**src/rtl/adder.sv**
```systemverilog
// ============================================================================
// adder: ripple-carry two's-complement adder/subtractor, combinational result
// and flags, plus a registered copy of {V,Cout,Z,N}.  Revision 1.0
// ============================================================================
`default_nettype none

module adder #(
   parameter int WIDTH = 64
) (
   input  logic             clk,
   input  logic             rst,
   input  logic [WIDTH-1:0] A,
   input  logic [WIDTH-1:0] B,
   input  logic             M,
   output logic [WIDTH-1:0] S,
   output logic             Cout,
   output logic             V,
   output logic             Z,
   output logic             N,
   output logic [3:0]       flags_q
);

   logic [WIDTH-1:0] bx;

   assign bx = B ^ {WIDTH{M}};

   // Carries live inside each cell so the chain is a set of scalar nets
   for (genvar i = 0; i < WIDTH; i++) begin : g_fa
      logic ci;
      logic co;
      if (i == 0) begin : g_lsb
         assign ci = M;
      end else begin : g_chain
         assign ci = g_fa[i-1].co;
      end
      assign S[i] = A[i] ^ bx[i] ^ ci;
      assign co   = (A[i] & bx[i]) | (ci & (A[i] ^ bx[i]));
   end

   assign Cout = g_fa[WIDTH-1].co;
   assign V    = g_fa[WIDTH-1].co ^ g_fa[WIDTH-1].ci;
   assign Z    = ~|S;
   assign N    = S[WIDTH-1];

   always_ff @(posedge clk) begin
      if (rst) begin
         flags_q <= 4'b0000;
      end else begin
         flags_q <= {V, Cout, Z, N};
      end
   end

endmodule

`default_nettype wire

```
**config.mk**
```make
export PLATFORM = asap7
export DESIGN_NAME = adder
export DESIGN_NICKNAME = d
export VERILOG_FILES = /design/src/rtl/adder.sv
export SDC_FILE = /design/constraint.sdc
export NUM_CORES = 1
export LEC_CHECK = 0
export BUFFER_PORTS_ARGS = -buffer_cell BUFx3_ASAP7_75t_R
export CAP_MARGIN = 20
export CORE_ASPECT_RATIO = 0.7
export CORE_UTILIZATION = 39
export CORNER = TC
export CTS_BUF_LIST = BUFx4_ASAP7_75t_R BUFx8_ASAP7_75t_R
export DETAILED_ROUTE_END_ITERATION = 8
export PLACE_DENSITY = 0.88
export SLEW_MARGIN = 20
export SYNTH_ARGS = -nofsm -noshare
export SYNTH_HDL_FRONTEND = slang
export SYNTH_SLANG_ARGS = --single-unit
```
**constraint.sdc**
```tcl
# times in ps, capacitances in fF
create_clock -name clk -period 5680 [get_ports clk]
set_input_delay 1420 -clock clk [delete_from_list [all_inputs] [get_ports clk]]
set_output_delay 1420 -clock clk [all_outputs]
set_load 10 [all_outputs]
```
==> run_summary.xml, run 1 <==
<?xml version="1.0" encoding="UTF-8"?>
<metrics>
  <group name="sta">
    <metric name="finalHoldWorstSlack" unit="ps">1387</metric>
    <metric name="min_period" unit="ps">5630</metric>
    <metric name="rsz_0062_raised_after_global_routing" unit="">yes</metric>
    <metric name="slew_headroom" unit="%">62.5</metric>
    <metric name="fin_crit_sh" unit="%">99.1</metric>
    <metric name="worst-slew-pin-transition" unit="ps">120</metric>
    <metric name="fmaxAchievable" unit="GHz">0.178</metric>
    <metric name="layout_setup_ws" unit="ps">50.0</metric>
    <metric name="final-hold-violation-count" unit="">0</metric>
    <metric name="setup-violations-final" unit="">0</metric>
    <metric name="final-max-slew-violation-count" unit="">0</metric>
    <metric name="setup-tns-final" unit="ps">0</metric>
  </group>
  <group name="worst_setup_path">
    <metric name="critPathArrivalTime" unit="ps">4210</metric>
    <metric name="most_frequent_cell_on_the_critical_path" unit="">FAx1</metric>
    <metric name="start_kind" unit="">primary input</metric>
    <metric name="critical_path.max_stage_delay" unit="ps">60</metric>
    <metric name="worst_ep_required_time" unit="ps">4260</metric>
    <metric name="critPathKind" unit="">primary input to output port</metric>
    <metric name="endpoint_kind" unit="">output port</metric>
    <metric name="critPathBufInv" unit="">61</metric>
    <metric name="crit_slowest_cell" unit="">FAx1</metric>
    <metric name="critical_path.top_delay_family" unit="">adder cells</metric>
    <metric name="cp_max_fo" unit="">2</metric>
  </group>
  <group name="global_route">
    <metric name="grt_pass1_wl" unit="mm">1.68</metric>
    <metric name="grt_start_max_net_pins" unit="">35</metric>
    <metric name="global_route.overflow_total" unit="">0</metric>
    <metric name="grt_util_all_layers" unit="%">10.0</metric>
    <metric name="first_global_vias" unit="">3418</metric>
  </group>
  <group name="logic_synthesis">
    <metric name="cell_accounting_for_the_most_synthesized_area" unit="">FAx1</metric>
    <metric name="post_synth_inst_count" unit="">302</metric>
    <metric name="synth_top_area_share" unit="%">38.1</metric>
    <metric name="synth.avg_cell_area" unit="um2">0.112</metric>
    <metric name="synth_area_leaders" unit="">FAx1 38%, XOR2x2 29%, INVx1 17%</metric>
    <metric name="yosys_register_bits" unit="">4</metric>
    <metric name="syn_area" unit="um2">33.7</metric>
    <metric name="synth_sequential_area_ratio" unit="%">3.46</metric>
    <metric name="ys_types" unit="">16</metric>
    <metric name="mappedNetlistNets" unit="">496</metric>
    <metric name="yosys_warnings" unit="">1</metric>
  </group>
  <group name="detailed_routing">
    <metric name="num_vias" unit="">3130</metric>
    <metric name="vias_per_cell" unit="">5.54</metric>
    <metric name="drcViolationCount" unit="">0</metric>
    <metric name="drtPass1Iterations" unit="">4</metric>
    <metric name="drtAntennaViolNets" unit="">0</metric>
    <metric name="routed_wirelength" unit="mm">1.04</metric>
    <metric name="drt-initial-drc-count" unit="">36</metric>
    <metric name="wl_per_cell" unit="um">1.84</metric>
  </group>
  <group name="finish">
    <metric name="final_area" unit="um2">54.5</metric>
    <metric name="regMostFlops" unit="">flags_q</metric>
    <metric name="antennaDiodeCount" unit="">0</metric>
    <metric name="final_common_cell" unit="">BUFx3</metric>
    <metric name="nNetsFinal" unit="">705</metric>
    <metric name="register_area" unit="um2">1.17</metric>
    <metric name="n_fill_cell" unit="">418</metric>
    <metric name="largestRegisters" unit="">flags_q x4</metric>
    <metric name="area_delta_synth_final" unit="%">61.6</metric>
    <metric name="multiInputGateArea" unit="um2">26.2</metric>
    <metric name="final_layout_size_suffix_gt1_share" unit="%">56.4</metric>
    <metric name="largest_register_ffs" unit="">4</metric>
    <metric name="layoutNonFillerInstCount" unit="">565</metric>
    <metric name="most-common-layout-cells" unit="">203 x BUFx3, 132 x INVx1, 63 x FAx1</metric>
    <metric name="final_core_utilization" unit="%">65.1</metric>
  </group>
  <group name="flow_run">
    <metric name="cap_violations" unit="">0</metric>
  </group>
  <group name="power_and_ir_drop">
    <metric name="ir_worst_vdd" unit="uV">378</metric>
    <metric name="power.total" unit="uW">41.6</metric>
    <metric name="p_per_area" unit="mW/mm2">763</metric>
    <metric name="power_leakage" unit="nW">41.6</metric>
  </group>
  <group name="placement">
    <metric name="placed_cells_incl_taps" unit="">559</metric>
    <metric name="place_congestion" unit="">0.563</metric>
    <metric name="detailedPlacementHpwl" unit="um">985</metric>
    <metric name="post-place-ws" unit="ps">-115</metric>
    <metric name="numPortBuffers" unit="">202</metric>
    <metric name="detailed_place.area" unit="um2">53.1</metric>
  </group>
  <group name="floorplan">
    <metric name="core_region_area" unit="um2">83.7</metric>
    <metric name="die-area" unit="um2">128</metric>
    <metric name="fp.dieH" unit="um">9.78</metric>
    <metric name="start_util" unit="%">40.3</metric>
    <metric name="ioPinCount" unit="">203</metric>
    <metric name="num_rows" unit="">28</metric>
    <metric name="die_w" unit="um">13.1</metric>
  </group>
  <group name="outcome">
    <metric name="outcome" unit="">finished clean</metric>
  </group>
  <group name="clock_network">
    <metric name="clock_tree.buffer_depth" unit="">2</metric>
    <metric name="cts_made_buffers" unit="">3</metric>
    <metric name="ctsHtreeMaxLevel" unit="">1</metric>
    <metric name="tritoncts" unit="">built</metric>
    <metric name="cts_hold_buf" unit="">0</metric>
    <metric name="clock_sinks" unit="">4</metric>
    <metric name="cts.reportedPaths.clkPinSlew" unit="ps">10</metric>
    <metric name="cts-root-buf" unit="">BUFx4</metric>
  </group>
  <group name="min_path">
    <metric name="min-delay-path-class" unit="">primary input to flip-flop</metric>
  </group>
</metrics>
==> cell families after synthesis <==
family | count (synthesis) | synth area share (%)
compound gates | 2 | 0.562
xor+xnor | 64 | 30.4
fa+ha+maj | 63 | 38.1
buf+inv | 142 | 19.3
flops | 4 | 3.46
simple gates | 27 | 8.08
==> area by class of cell <==
type / count / area share, %
multi-input cells: 156 / 48.1
flip-flops and latches: 4 / 2.14
inverters: 134 / 10.8
well taps: 56 / 3.00
clock buffers: 3 / 0.562
repair buffers: 212 / 35.4
==> synth_stat cells, drive strengths merged <==
cell	count
AND2	1
AND3	4
AND4	12
AND5	6
AO21	1
BUF	8
DFFHQN	4
FA	63
INV	134
NAND2	1
NOR2	3
OA21	1
XNOR2	4
XOR2	60
==> worst paths after layout <==
check	start	end	depth (start not counted)
hold / removal	rst	flags_q[2]	2
setup / recovery	A[0]	Z	129
==> where the power goes <==
group	switching, mW	total, mW	internal, mW
Sequential	0.0000232	0.000986	0.000962
Clock	0.000327	0.00126	0.000936
Combinational	0.0260	0.0393	0.0133
==> per-layer routing <==
layer	global-route usage (%)	wire length (um)	up-vias
M1	-	-	1100
M2	20.6	335	1625
M3	18.7	458	288
M4	4.85	135	117
M5	5.19	108	0
M6	0	0	0
M7	0	0	-
==> timing repair <==
action	CTS	global route
pin swaps	57	4
cloned	0	0
setup endpoints to repair	6	6
setup buffers	1	3
resized for setup	2	22
No activity file was read; power rests on OpenSTA's default activity.
==> inputs of run 2 (changes only) <==
--- a/config.mk
+++ b/config.mk
@@ -9,3 +9,3 @@
 export CAP_MARGIN = 20
-export CORE_ASPECT_RATIO = 0.7
+export CORE_ASPECT_RATIO = 0.6
 export CORE_UTILIZATION = 39
--- a/constraint.sdc
+++ b/constraint.sdc
@@ -4,2 +4,2 @@
 set_output_delay 1420 -clock clk [all_outputs]
-set_load 10 [all_outputs]
+set_load 5 [all_outputs]
==> run 2 against run 1 <==
Effect of this change: core utilization decreased by 0.42 points; fmax decreased by 0.35%; final cell count decreased by 0.71%; sequential power about the same; largest cell class unchanged; clock power is essentially flat; cell area is 0.53% lower; total power fell by 21%; critical path type unchanged; global-route usage is 0.071 points higher.
==> run_summary.xml, run 2 (synthesis results as in run 1) <==
<?xml version="1.0" encoding="UTF-8"?>
<metrics>
  <group name="outcome">
    <metric name="outcome" unit="">finished clean</metric>
  </group>
  <group name="finish">
    <metric name="final_common_cell" unit="">BUFx3</metric>
    <metric name="largest_register_ffs" unit="">4</metric>
    <metric name="antennaDiodeCount" unit="">0</metric>
    <metric name="area_delta_synth_final" unit="%">60.8</metric>
    <metric name="largestRegisters" unit="">flags_q x4</metric>
    <metric name="nNetsFinal" unit="">705</metric>
    <metric name="final_layout_size_suffix_gt1_share" unit="%">56.2</metric>
    <metric name="layoutNonFillerInstCount" unit="">561</metric>
    <metric name="regMostFlops" unit="">flags_q</metric>
    <metric name="most-common-layout-cells" unit="">206 x BUFx3, 133 x INVx1, 63 x FAx1</metric>
  </group>
  <group name="global_route">
    <metric name="grt_pass1_wl" unit="mm">1.67</metric>
    <metric name="first_global_vias" unit="">3443</metric>
    <metric name="grt_util_all_layers" unit="%">10.1</metric>
    <metric name="global_route.overflow_total" unit="">0</metric>
    <metric name="grt_start_max_net_pins" unit="">35</metric>
  </group>
  <group name="detailed_routing">
    <metric name="num_vias" unit="">3117</metric>
    <metric name="drtPass1Iterations" unit="">4</metric>
    <metric name="wl_per_cell" unit="um">1.87</metric>
    <metric name="drtAntennaViolNets" unit="">0</metric>
    <metric name="vias_per_cell" unit="">5.56</metric>
    <metric name="drcViolationCount" unit="">0</metric>
    <metric name="drt-initial-drc-count" unit="">85</metric>
    <metric name="routed_wirelength" unit="mm">1.05</metric>
  </group>
  <group name="flow_run">
    <metric name="cap_violations" unit="">0</metric>
  </group>
  <group name="power_and_ir_drop">
    <metric name="p_per_area" unit="mW/mm2">606</metric>
    <metric name="ir_worst_vdd" unit="uV">107</metric>
    <metric name="power_leakage" unit="nW">41.3</metric>
  </group>
  <group name="clock_network">
    <metric name="clock_sinks" unit="">4</metric>
    <metric name="clock_tree.buffer_depth" unit="">2</metric>
    <metric name="cts-root-buf" unit="">BUFx4</metric>
    <metric name="cts.reportedPaths.clkPinSlew" unit="ps">10</metric>
    <metric name="cts_made_buffers" unit="">3</metric>
    <metric name="ctsHtreeMaxLevel" unit="">1</metric>
    <metric name="cts_hold_buf" unit="">0</metric>
    <metric name="tritoncts" unit="">built</metric>
  </group>
  <group name="worst_setup_path">
    <metric name="cp_max_fo" unit="">4</metric>
    <metric name="critPathArrivalTime" unit="ps">4230</metric>
    <metric name="critical_path.endpoint" unit="">Z</metric>
    <metric name="most_frequent_cell_on_the_critical_path" unit="">FAx1</metric>
    <metric name="crit_slowest_cell" unit="">FAx1</metric>
    <metric name="critical_path_startpoint" unit="">M</metric>
    <metric name="endpoint_kind" unit="">output port</metric>
    <metric name="critPathKind" unit="">primary input to output port</metric>
    <metric name="critical_path.max_stage_delay" unit="ps">64</metric>
    <metric name="start_kind" unit="">primary input</metric>
    <metric name="worst_ep_required_time" unit="ps">4260</metric>
  </group>
  <group name="sta">
    <metric name="min_period" unit="ps">5650</metric>
    <metric name="fmaxAchievable" unit="GHz">0.177</metric>
    <metric name="setup-violations-final" unit="">0</metric>
    <metric name="rsz_0062_raised_after_global_routing" unit="">yes</metric>
    <metric name="fin_crit_sh" unit="%">99.5</metric>
    <metric name="final-hold-violation-count" unit="">0</metric>
    <metric name="worst-slew-pin-transition" unit="ps">113</metric>
    <metric name="final-max-slew-violation-count" unit="">0</metric>
    <metric name="setup-tns-final" unit="ps">0</metric>
    <metric name="slew_headroom" unit="%">64.8</metric>
    <metric name="finalHoldWorstSlack" unit="ps">1387</metric>
  </group>
  <group name="placement">
    <metric name="detailedPlacementHpwl" unit="um">997</metric>
    <metric name="place_congestion" unit="">0.608</metric>
    <metric name="numPortBuffers" unit="">202</metric>
    <metric name="placed_cells_incl_taps" unit="">557</metric>
  </group>
  <group name="floorplan">
    <metric name="num_rows" unit="">26</metric>
    <metric name="core_region_area" unit="um2">83.8</metric>
    <metric name="die_w" unit="um">14.0</metric>
    <metric name="die-area" unit="um2">129</metric>
    <metric name="ioPinCount" unit="">203</metric>
    <metric name="start_util" unit="%">40.3</metric>
    <metric name="fp.dieH" unit="um">9.20</metric>
  </group>
  <group name="min_path">
    <metric name="hold-path-cell-count" unit="">2</metric>
    <metric name="min-delay-path-class" unit="">primary input to flip-flop</metric>
  </group>
</metrics>
==> run 2: changes by cell type in the layout (fill, tap and decap cells not counted) <==
cell    delta
BUFx4f     -1
BUFx3      +3
INVx1      +1
INVx3      -1
BUFx6f     -2
==> run 2: worst min path at each step <==
| stage | from | endpoint | slack (ps) |
|---|---|---|---|
| finish | rst | flags_q[2] | 1387 |
| global route | rst | flags_q[2] | 1387 |
| CTS | rst | flags_q[2] | 1387 |
| detailed placement | rst | flags_q[0] | 1434 |
| global placement | rst | flags_q[2] | 1433 |
| floorplan | rst | flags_q[0] | 1416 |
==> run 2: per-stage QoR <==
stage	power [mW]	worst slack, ps	utilization, %	instance area, um2
floorplan	0.0205	0.726	-	33.9
global placement	0.0311	-93.8	63.5	53.2
detailed placement	0.0314	-134	63.5	53.2
CTS	0.0326	0.270	63.9	53.5
global route	0.0340	-170	64.7	54.2
finish	0.0328	30.3	64.7	54.2
==> run 2: worst max-delay path, delay by kind of cell <==
kind / cells / cell delay, ps
adders and majority gates: 63 / 1568
buffers and inverters: 61 / 1099
and+or+nand+nor: 3 / 98
xor gates and xnor gates: 1 / 31
==> run 2: where the power goes <==
part	switching [mW]	internal, mW	total (mW)
Sequential	0.0000241	0.000962	0.000987
Clock	0.000331	0.000936	0.00127
Combinational	0.0174	0.0131	0.0306
==> run 2: final cells by class <==
cell class,instances,area [um2]
Tap cell,52,1.52
Sequential cell,4,1.17
Clock buffer,3,0.306
Timing Repair Buffer,212,19.1
Inverter,134,5.88
Multi-Input combinational cell,156,26.2
Fill cell,436,29.6
==> run 2: metal layers <==
layer	wire, um	vias to the layer above	track usage (%)
M2	322	1586	20.1
M6	0	0	0
M7	0	-	0
M4	182	112	6.47
M1	-	1100	-
M3	461	319	18.9
M5	84	0	4.21
==> run 2: timing repair <==
action / CTS / global route
gates resized for setup: 2 / 15
hold endpoints to repair: 0 / 0
setup buffers: 0 / 1
endpoints found under the setup margin: 6 / 7
pin swaps: 65 / 12
==> inputs of run 3 (changes only) <==
RECOVER_POWER = 100   (was not set)
==> run 3 against run 2 <==
Effect of this change: critical path depth stayed put; sequential power hardly changed; total power is 2.5% lower; clock power hardly changed; highest routed layer unchanged.
==> run_summary.xml, run 3 (synthesis results as in run 1) <==
<?xml version="1.0" encoding="UTF-8"?>
<metrics>
  <group name="min_path">
    <metric name="min-delay-path-class" unit="">primary input to flip-flop</metric>
  </group>
  <group name="power_and_ir_drop">
    <metric name="ir_worst_vdd" unit="uV">104</metric>
    <metric name="power_leakage" unit="nW">40.0</metric>
    <metric name="p_per_area" unit="mW/mm2">596</metric>
  </group>
  <group name="detailed_routing">
    <metric name="wl_per_cell" unit="um">1.88</metric>
    <metric name="drt-initial-drc-count" unit="">84</metric>
    <metric name="vias_per_cell" unit="">5.51</metric>
    <metric name="drcViolationCount" unit="">0</metric>
    <metric name="drtAntennaViolNets" unit="">0</metric>
    <metric name="routed_wirelength" unit="mm">1.05</metric>
    <metric name="drtPass1Iterations" unit="">4</metric>
    <metric name="num_vias" unit="">3092</metric>
  </group>
  <group name="floorplan">
    <metric name="num_rows" unit="">26</metric>
    <metric name="die_w" unit="um">14.0</metric>
    <metric name="die-area" unit="um2">129</metric>
    <metric name="start_util" unit="%">40.3</metric>
    <metric name="ioPinCount" unit="">203</metric>
    <metric name="fp.dieH" unit="um">9.20</metric>
    <metric name="core_region_area" unit="um2">83.8</metric>
  </group>
  <group name="global_route">
    <metric name="global_route.overflow_total" unit="">0</metric>
    <metric name="grt_pass1_wl" unit="mm">1.67</metric>
    <metric name="grt_start_max_net_pins" unit="">35</metric>
    <metric name="grt_util_all_layers" unit="%">10.1</metric>
    <metric name="first_global_vias" unit="">3443</metric>
  </group>
  <group name="sta">
    <metric name="setup-tns-final" unit="ps">0</metric>
    <metric name="final-max-slew-violation-count" unit="">0</metric>
    <metric name="setup-violations-final" unit="">0</metric>
    <metric name="min_period" unit="ps">5649</metric>
    <metric name="final-hold-violation-count" unit="">0</metric>
    <metric name="worst-slew-pin-transition" unit="ps">113</metric>
    <metric name="layout_setup_ws" unit="ps">31.1</metric>
    <metric name="fmaxAchievable" unit="GHz">0.177</metric>
    <metric name="rsz_0062_raised_after_global_routing" unit="">yes</metric>
    <metric name="slew_headroom" unit="%">64.8</metric>
    <metric name="fin_crit_sh" unit="%">99.5</metric>
  </group>
  <group name="worst_setup_path">
    <metric name="critPathArrivalTime" unit="ps">4229</metric>
    <metric name="critPathBufInv" unit="">61</metric>
    <metric name="endpoint_kind" unit="">output port</metric>
    <metric name="cp_max_fo" unit="">4</metric>
    <metric name="most_frequent_cell_on_the_critical_path" unit="">FAx1</metric>
    <metric name="critical_path.top_delay_family" unit="">adder cells</metric>
    <metric name="critPathKind" unit="">primary input to output port</metric>
    <metric name="critical_path.max_stage_delay" unit="ps">65</metric>
    <metric name="start_kind" unit="">primary input</metric>
    <metric name="crit_slowest_cell" unit="">FAx1</metric>
    <metric name="worst_ep_required_time" unit="ps">4260</metric>
  </group>
  <group name="placement">
    <metric name="numPortBuffers" unit="">202</metric>
    <metric name="detailed_place.area" unit="um2">53.2</metric>
    <metric name="post-place-ws" unit="ps">-134</metric>
    <metric name="place_congestion" unit="">0.608</metric>
    <metric name="detailedPlacementHpwl" unit="um">997</metric>
  </group>
  <group name="finish">
    <metric name="largestRegisters" unit="">flags_q x4</metric>
    <metric name="largest_register_ffs" unit="">4</metric>
    <metric name="final_common_cell" unit="">BUFx3</metric>
    <metric name="final_layout_size_suffix_gt1_share" unit="%">56.2</metric>
    <metric name="regMostFlops" unit="">flags_q</metric>
    <metric name="register_area" unit="um2">1.17</metric>
    <metric name="n_fill_cell" unit="">451</metric>
    <metric name="area_delta_synth_final" unit="%">59.3</metric>
    <metric name="antennaDiodeCount" unit="">0</metric>
    <metric name="final_core_utilization" unit="%">64.1</metric>
    <metric name="final_area" unit="um2">53.7</metric>
    <metric name="most-common-layout-cells" unit="">171 x BUFx3, 133 x INVx1, 63 x FAx1</metric>
    <metric name="nNetsFinal" unit="">705</metric>
    <metric name="multiInputGateArea" unit="um2">26.2</metric>
  </group>
  <group name="clock_network">
    <metric name="cts-root-buf" unit="">BUFx4</metric>
    <metric name="cts_made_buffers" unit="">3</metric>
    <metric name="clock_sinks" unit="">4</metric>
    <metric name="cts.reportedPaths.clkPinSlew" unit="ps">10</metric>
    <metric name="clock_tree.buffer_depth" unit="">2</metric>
    <metric name="tritoncts" unit="">built</metric>
    <metric name="ctsHtreeMaxLevel" unit="">1</metric>
  </group>
  <group name="flow_run">
    <metric name="cap_violations" unit="">0</metric>
  </group>
  <group name="outcome">
    <metric name="outcome" unit="">finished clean</metric>
  </group>
</metrics>
[run 3: changes by cell type in the layout (fill, tap and decap cells not counted)]
| cell | delta |
|---|---|
| BUFx2 | +35 |
| BUFx3 | -35 |
[run 3: where the power goes]
part           switching [mW]  leakage (nW)  total [mW]  internal [mW]
logic                  0.0174          38.8      0.0298         0.0124
clock network        0.000332         0.358     0.00127       0.000936
registers           0.0000241         0.898    0.000987       0.000962
[run 3: cell type report]
cell class / count / share of cell area [%]
multi-input combinational: 156 / 48.8
timing repair buffer: 212 / 34.7
inverter: 134 / 10.9
tap: 52 / 2.82
sequential: 4 / 2.17
clock buffer: 3 / 0.570
[run 3: worst paths after layout]
check / start / endpoint / slack [ps] / cells after the start
worst max-delay path: M / Z / 31 / 128
worst min-delay path: rst / flags_q[2] / 1387 / 2
[run 3: stage by stage]
stage / instances / total power [mW] / hold WS [ps]
floorplan: 302 / 0.0205 / 1416
global placement: 557 / 0.0311 / 1433
detailed placement: 557 / 0.0314 / 1434
CTS: 560 / 0.0326 / 1387
global route: 561 / 0.0332 / 1387
finish: 561 / 0.0320 / 1387
[run 3: repair_timing]
action / 4_1_cts / 5_1_grt
pin swaps: 65 / 12
hold buffers: 0 / 0
gates resized for setup: 2 / 15
setup buffers: 0 / 1
endpoints found under the setup margin: 6 / 7
gates cloned: 0 / 0
[run 3: metal layers]
layer	vias up	share of wire, %	global-route usage (%)	wire length, um
M1	1100	-	-	-
M2	1573	30	20.1	321
M3	307	44	18.9	463
M4	112	17	6.47	184
M5	0	8.0	4.21	84
M6	0	0	0	0
M7	-	0	0	0
